**src/rtl/reg_file_32x32_pkg.sv**
```systemverilog
// Shared CPU definitions: register-file geometry defaults and named MIPS
// register numbers used by the datapath.
package cpu_defs;
   localparam int DATA_W_DEF = 32;
   localparam int ADDR_W_DEF = 5;
   localparam int WRCNT_W    = 8;

   localparam logic [4:0] REG_ZERO = 5'd0;
   localparam logic [4:0] REG_SP   = 5'd29;
   localparam logic [4:0] REG_RA   = 5'd31;

   typedef logic [WRCNT_W-1:0] wr_count_t;
endpackage

```
**src/rtl/reg_file_32x32_decoder.sv**
```systemverilog
// One-hot write-enable decode for the register file; the demux counterpart of
// the destination-register select. Output bit 0 is permanently low.
module decoder_5_32
   import cpu_defs::*;
#(
   parameter int ADDR_W = ADDR_W_DEF
) (
   input  logic                     we_i,
   input  logic [ADDR_W-1:0]        addr_i,
   output logic [(2**ADDR_W)-1:0]   en_o
);
   localparam int DEPTH = 2 ** ADDR_W;

   assign en_o[0] = 1'b0;

   generate
      for (genvar gi = 1; gi < DEPTH; gi++) begin : g_dec
         // A low we_i masks any unknown address bits.
         assign en_o[gi] = we_i & (addr_i == ADDR_W'(gi));
      end
   endgenerate
endmodule

```
**src/rtl/reg_file_32x32.sv**
```systemverilog
// Architectural register file: two combinational read ports, one synchronous
// write port, register 0 hardwired to zero, optional write-to-read bypass.
module reg_file_32x32
   import cpu_defs::*;
#(
   parameter int DATA_W = DATA_W_DEF,
   parameter int ADDR_W = ADDR_W_DEF,
   parameter int BYPASS = 1
) (
   input  logic              clk,
   input  logic              rst_n,
   input  logic [ADDR_W-1:0] RAddr1,
   input  logic [ADDR_W-1:0] RAddr2,
   output logic [DATA_W-1:0] RData1,
   output logic [DATA_W-1:0] RData2,
   input  logic              WE,
   input  logic [ADDR_W-1:0] WAddr,
   input  logic [DATA_W-1:0] WData,
   output logic [7:0]        WrCount
);
   localparam int DEPTH = 2 ** ADDR_W;

   logic [DEPTH-1:0]  wr_en;
   logic [DATA_W-1:0] regs_q [DEPTH];
   wr_count_t         wr_count_q;
   wr_count_t         wr_count_d;
   logic              commit;
   logic              byp_live;

   decoder_5_32 #(.ADDR_W(ADDR_W)) u_dec (
      .we_i   (WE),
      .addr_i (WAddr),
      .en_o   (wr_en)
   );

   // Entry 0 is never enabled, so it stays at its reset value of zero.
   always_ff @(posedge clk or negedge rst_n) begin
      if (!rst_n) begin
         for (int i = 0; i < DEPTH; i++) regs_q[i] <= '0;
      end else begin
         for (int i = 1; i < DEPTH; i++) begin
            if (wr_en[i]) regs_q[i] <= WData;
         end
      end
   end

   assign commit     = |wr_en;
   assign wr_count_d = commit ? wr_count_q + 8'd1 : wr_count_q;

   always_ff @(posedge clk or negedge rst_n) begin
      if (!rst_n) wr_count_q <= '0;
      else        wr_count_q <= wr_count_d;
   end

   assign WrCount = wr_count_q;

   // Bypass is suppressed in reset so reads follow the cleared storage.
   assign byp_live = (BYPASS != 0) && rst_n && WE && (WAddr != '0);

   always_comb begin
      RData1 = (RAddr1 == '0) ? '0 : regs_q[RAddr1];
      RData2 = (RAddr2 == '0) ? '0 : regs_q[RAddr2];
      if (byp_live && (RAddr1 == WAddr)) RData1 = WData;
      if (byp_live && (RAddr2 == WAddr)) RData2 = WData;
   end
endmodule

```
**config.mk**
```make
export PLATFORM = asap7
export DESIGN_NAME = reg_file_32x32
export DESIGN_NICKNAME = d
export VERILOG_FILES = /design/src/rtl/reg_file_32x32_pkg.sv /design/src/rtl/reg_file_32x32_decoder.sv /design/src/rtl/reg_file_32x32.sv
export SDC_FILE = /design/constraint.sdc
export NUM_CORES = 2
export LEC_CHECK = 0
export CORE_ASPECT_RATIO = 2
export CORE_MARGIN = 1
export CORE_UTILIZATION = 50
export CORNER = BC
export DETAILED_ROUTE_END_ITERATION = 16
export DONT_BUFFER_PORTS = 1
export HOLD_SLACK_MARGIN = 2.0
export PLACE_DENSITY = 0.72
export SYNTH_ARGS = -nofsm -noshare
export SYNTH_HDL_FRONTEND = slang
export SYNTH_SLANG_ARGS = --single-unit
```
**constraint.sdc**
```tcl
# times in ps, capacitances in fF
create_clock -name clk -period 230 [get_ports clk]
set_input_delay 34.5 -clock clk [delete_from_list [all_inputs] [get_ports clk]]
set_output_delay 34.5 -clock clk [all_outputs]
set_load 0.5 [all_outputs]
```
# ---- Yosys cells after proc, flatten, opt, wreduce, memory -nomap -nowiden
# Cells that the tools add are included.
dict set report op_classes {
  n_mux 10
  order_cmp 2
  bitwise_logic 33
  eq_ne 33
  n_reduce_logical 8
  n_addsub 1
}
# op n
set op_table {}
lappend op_table {{32-bit binary-select mux with 5-bit select} 2}
lappend op_table {{32-bit 2-to-1 mux} 8}
lappend op_table {{5-bit == test, second input constant} 16}
lappend op_table {{5-bit by 4-bit == test with 1-bit output, second input constant} 8}
lappend op_table {{1-bit AND} 31}
lappend op_table {{31-bit OR reduction} 1}
lappend op_table {{5-bit by 3-bit == test with 1-bit output, second input constant} 4}
lappend op_table {{6-bit >= comparator, second input constant} 2}
lappend op_table {{5-bit NOT with 6-bit output} 2}
lappend op_table {{5-bit by 2-bit == test with 1-bit output, second input constant} 2}
lappend op_table {{5-bit == test} 2}
lappend op_table {{5-bit zero test} 2}
lappend op_table {{8-bit by 1-bit adder with 8-bit output, second input constant} 1}
lappend op_table {{5-bit by 1-bit == test with 1-bit output, second input constant} 1}
lappend op_table {{5-bit nonzero test} 1}
lappend op_table {{1-bit logical AND} 4}
dict set report word_totals {
  ff_bits 1000
  out_inout_bits 72
}

# ---- Longest topological paths before layout
dict set report depth {
  depth_word 6
  ltp_mapped 10
  depth_no_buf 6
}

# ---- Hierarchy
# From an unflattened synthesis, not the netlist that was laid out.
dict set report unflattened {
  hier_cells 6954
  area_unflattened_um2 917.709
}
# mod area_per_inst_um2 seq_area_each_um2 instances cells_per_inst
set modules_own_cells {}
lappend modules_own_cells {reg_file_32x32 912.752 379.080 1 6900}
lappend modules_own_cells {decoder_5_32 4.957 0.000 1 54}

# ---- Least setup slack after synthesis
# Ideal clock, no wire load.
dict set report synth_path {
  path_type {input port to output port}
  from {in RAddr2[0]}
  to {out RData2[16]}
  stages 10
  slack_ps -7.1
  path_buffers 4
  arrival_ps 202.6
  required_ps 195.5
  cell_sequence {BUFx3 -> BUFx6f -> BUFx12f -> BUFx12f -> NAND2x1 -> OA211x2 -> OA21x2 -> OR4x1 -> AND4x1 -> OR3x1}
}
dict set report synth_via {
  elab_chain_cells 6
  word_cells_on_any_way 9
  classes_between {eq/ne (1); mux (5); bitwise (1); reduce/logical (2)}
}
# element line_no
set synth_rtl {}
lappend synth_rtl {{start, declared} reg_file_32x32.sv:13} ;# input logic [ADDR_W-1:0] RAddr2,
lappend synth_rtl {{5-bit NOT with 6-bit output (implied by the code)} reg_file_32x32.sv:62} ;# RData2 = (RAddr2 == '0) ? '0 : regs_q[RAddr2];
lappend synth_rtl {{32-bit binary-select mux with 5-bit select} reg_file_32x32.sv:62}
lappend synth_rtl {{32-bit 2-to-1 mux (implied by the code) (2 in series)} reg_file_32x32.sv:62}
lappend synth_rtl {{32-bit 2-to-1 mux} reg_file_32x32.sv:62}
lappend synth_rtl {{32-bit 2-to-1 mux (*)} reg_file_32x32.sv:64} ;# if (byp_live && (RAddr2 == WAddr)) RData2 = WData;
lappend synth_rtl {{end, declared} reg_file_32x32.sv:15} ;# output logic [DATA_W-1:0] RData2,
# Every way passes the cells marked *; elsewhere a longest branch is shown, timed or not. The select of a mux whose other input is x is not followed.

# ---- Worst setup path after layout
dict set report layout_path {
  from {in RAddr1[1]}
  to {out RData1[1]}
}
dict set report layout_via {
  elab_chain_cells 6
  word_cells_on_any_way 9
  classes_between {eq/ne (1); mux (5); bitwise (1); reduce/logical (2)}
}
# element line_no
set layout_rtl {}
lappend layout_rtl {{start, declared} reg_file_32x32.sv:12} ;# input logic [ADDR_W-1:0] RAddr1,
lappend layout_rtl {{5-bit NOT with 6-bit output (implied by the code)} reg_file_32x32.sv:61} ;# RData1 = (RAddr1 == '0) ? '0 : regs_q[RAddr1];
lappend layout_rtl {{32-bit binary-select mux with 5-bit select} reg_file_32x32.sv:61}
lappend layout_rtl {{32-bit 2-to-1 mux (implied by the code) (2 in series)} reg_file_32x32.sv:61}
lappend layout_rtl {{32-bit 2-to-1 mux} reg_file_32x32.sv:61}
lappend layout_rtl {{32-bit 2-to-1 mux (*)} reg_file_32x32.sv:63} ;# if (byp_live && (RAddr1 == WAddr)) RData1 = WData;
lappend layout_rtl {{end, declared} reg_file_32x32.sv:14} ;# output logic [DATA_W-1:0] RData1,
# Marked as above.

==> qor.csv <==
metric,value,unit
run_status,"finished, violations left",
failed_checks,"max-slew violations, negative setup slack",
drcViolationCount,0,
worst_hold_slack_after_final_layout,13.4,ps
area.growth.synth_to_final,12.8,%
synth.area.top_cells,"DFFASRHQNx1_ASAP7_75t_R 41%, OA211x2_ASAP7_75t_R 11%, AO21x1_ASAP7_75t_R 11%, NOR2x1_ASAP7_75t_R 9.8%, NAND2x1_ASAP7_75t_R 8.5%",
power.share.sequential,43.2,%
share_clk_of_total_power,24.9,%
synth_comb_area_leader,compound AO/OA/AOI/OAI gates,
layout.cells.non_filler,8644,
floorplan.rows,224,
cts-buffers-inserted,48,
tightest_slew,409,ps
synth_top_cell_area_share,41.2,%
kind_of_cell_with_the_highest_combined_delay_on_the_critical_path,compound AO/OA/AOI/OAI gates,
yosys.area_share.adder,0,%
antennaDiodeCount,0,
place.detailed.instances,8200,
yosysMostFrequentCell,AO21x1_ASAP7_75t_R,
tritoncts_num_sinks,1000,
htree_levels,2,
totalNegativeSetupSlack,-7547,ps
drt.antenna.violating_nets,0,
detailedRoute.firstIterationViolations,2498,
ys_async_sr_fraction,100,%
placeableCoreArea,1830,um^2
synth.cell_area,920,um^2
net-switching-power,7300,uW
fillCellCount,9352,
worst_ir_drop_vdd,0.0137,V
cp_cell_sequence,"OA211x2, OA21x2, OR4x1, AND4x1, OR3x1",
routedLengthm2,8.12,mm
final_layout_size_suffix_gt1_share,24.3,%
total_power_density_per_cell_area,22000,nW/um^2
p_total,22800,uW
routed-via-count,76200,
gp_congestion,0.615,
cts_tree,done,
all_layer_gr_usage,17.3,%
worst-path-buf-inv,0,
synth-seq-cells,1000,
static-leakage-power,0.562,uW
post_synth_most_frequent_cells,"1,127 x AO21x1_ASAP7_75t_R, 1,034 x NOR2x1_ASAP7_75t_R, 1,000 x DFFASRHQNx1_ASAP7_75t_R, 897 x NAND2x1_ASAP7_75t_R, 892 x OA211x2_ASAP7_75t_R",
clk_latency,78,ps
first_pass_iters,6,
compound_gate_portion_of_the_synthesized_area,25.3,%
synthesis.area_per_instance,0.130,um^2
worst-path-max-fanout,196,
grt_pass1_wl,42.1,mm
cap_viol_max_count,0,
post_synthesis_xor_xnor_area_fraction,0.261,%
slew_viol_final,70,
avgViaCountPerCell,8.81,
ys.flop_type,DFFASRHQNx1_ASAP7_75t_R,
setup_viols_final,64,
yosys.area_share.simple,24.5,%
share_of_the_cycle_needed_by_the_critical_path_after_routing,172,%
clkSlewWorstSetupHoldPaths,20,ps
regToRegSetupSlack,62,ps
timing.setup.critical_path_class,input port to primary output,
cell_type_with_the_largest_total_area_after_synthesis,DFFASRHQNx1_ASAP7_75t_R,
setup.worst_path.end_class,primary output,
timing.critical_path.required,196,ps
buffer_ports.inserted,0,
cts_root_buf,BUFx16f_ASAP7_75t_R,
yosysSeqAreaShare,41.2,%
total_count_of_hold_check_failures_in_the_final_report,0,
i_o_pins,122,
route.detailed.wl_per_inst,3.54,um
design.final.nets,8094,
cp_data_arrival_time,361,ps
min_path_type,input port to flop,
die_w,32.3,um
final.min_clock_period,395,ps
netSwitchingFraction,32.0,%
slowest_delay,102,ps
vias_in_the_first_global_route,66300,
final.setup.worst_slack,-165,ps
m3_wirelength,15.6,mm
rsz0062_at_grt,true,
maximum_number_of_pins_on_one_net_before_global_route_repair,211,
max_clock_freq,2.53,GHz
fp.dieArea,2030,um^2
dpl_worst_slack,-195,ps
clk_path_buf_depth,3,
route.final.wire_length,30.6,mm
synth.lib_cells_used.distinct,27,
synth_cells,7096,
slew_headroom,-27.9,%
worstSetupStartpointType,input port,
wl_m4,5.31,mm
starting_utilization_of_the_core_area,50.2,%
dp_hpwl,16.7,mm
share_comb_of_total_power,31.9,%
grt.overflow.total,0,
critical_path.slowest_cell,OA211x2_ASAP7_75t_R,
maximum_clock_skew_at_final_layout,0.489,ps
die_y,62.7,um
synthesis.yosys.warnings,1,
internal_power,15500,uW
==> area by class of cell <==
cell class                      count  area (um^2)  area share [%]
Tap cell                          561         16.4            1.58
Multi-Input combinational cell   4820          462            44.5
Clock buffer                       71         24.5            2.36
Inverter                          533         24.0            2.32
Sequential cell                  1000          379            36.5
Clock inverter                     18         2.32           0.223
Timing Repair Buffer              641         85.6            8.24
Tie cell                         1000         43.7            4.21
==> repair_timing <==
item / 4_1_cts / 5_1_grt
endpoints found under the hold margin: 1132 / 0
hold buffers: 144 / 0
cloned: 45 / 22
pin swaps: 321 / 85
setup buffers: 120 / 21
endpoints found under the setup margin: 244 / 522
==> metrics by stage <==
| stage | area, um^2 | util (%) |
|---|---|---|
| after floorplan | 966 | - |
| after global placement | 962 | 52.5 |
| after detailed placement | 962 | 52.5 |
| after CTS | 1030 | 56.0 |
| after global routing | 1040 | 56.7 |
| final | 1040 | 56.7 |
==> kinds of logic (layout without fill, tap and decap cells) <==
kind of cell           count (synthesis)  after routing
AND/OR/NAND/NOR                     2521           2521
AO/OA/AOI/OAI                       2284           2284
buffers and inverters               1275           1263
flip-flops                          1000           1000
XOR/XNOR                              15             15
other                                  1           1000
==> final timing paths <==
check,startpoint,to,cells after the start
worst max-delay path,RAddr1[1],RData1[1],5
worst min-delay path,WData[22],regs_q[22],3
worst max register to register,WrCount[0],WrCount[7],4
worst min register to register,regs_q[895],regs_q[895],2
max in group asynchronous,rst_n,regs_q[934],8
min in group asynchronous,rst_n,regs_q[893],5
==> power groups by stage <==
stage | clock, uW | sequential [uW] | combinational [uW]
finish | 5680 | 9850 | 7270
global route | 5830 | 9920 | 7510
CTS | 5670 | 9830 | 7040
detailed placement | 0 | 10000 | 6380
global placement | 0 | 9980 | 6310
floorplan | 0 | 9800 | 5880
==> flip-flops by register name (all words and copies together), names as in the netlist <==
name / count
regs_q: 992
WrCount: 8
==> metal layers <==
layer	vias to the layer above	GRT usage (%)	share of wire, %
M7	-	0.244	0.18
M6	16	0.0678	0.062
M5	34	5.51	4.8
M4	895	6.02	17
M3	8159	37.3	51
M2	42000	35.3	27
M1	25100	-	-
==> cells in the final DEF, fill, tap and decap left out, drive strengths merged, types with 5 or more instances in the layout <==
| cell | instances |
|---|---|
| XOR2 | 6 |
| OA211 | 892 |
| INV | 546 |
| AO21 | 1127 |
| AND4 | 134 |
| AND2 | 85 |
| TIEHI | 1000 |
| AND3 | 42 |
| BUF | 712 |
| CKINVDC | 5 |
| NOR2 | 1034 |
| NAND2 | 897 |
| OA21 | 195 |
| AO221 | 66 |
| DFFASRHQN | 1000 |
| OR3 | 133 |
| XNOR2 | 9 |
| OR4 | 191 |
==> worst min-delay path, delay by kind of cell <==
family	cells	cell delay [ps]
AO/OA/AOI/OAI	1	26
buffers and inverters	2	42
No activity file was read; power rests on OpenSTA's default activity.
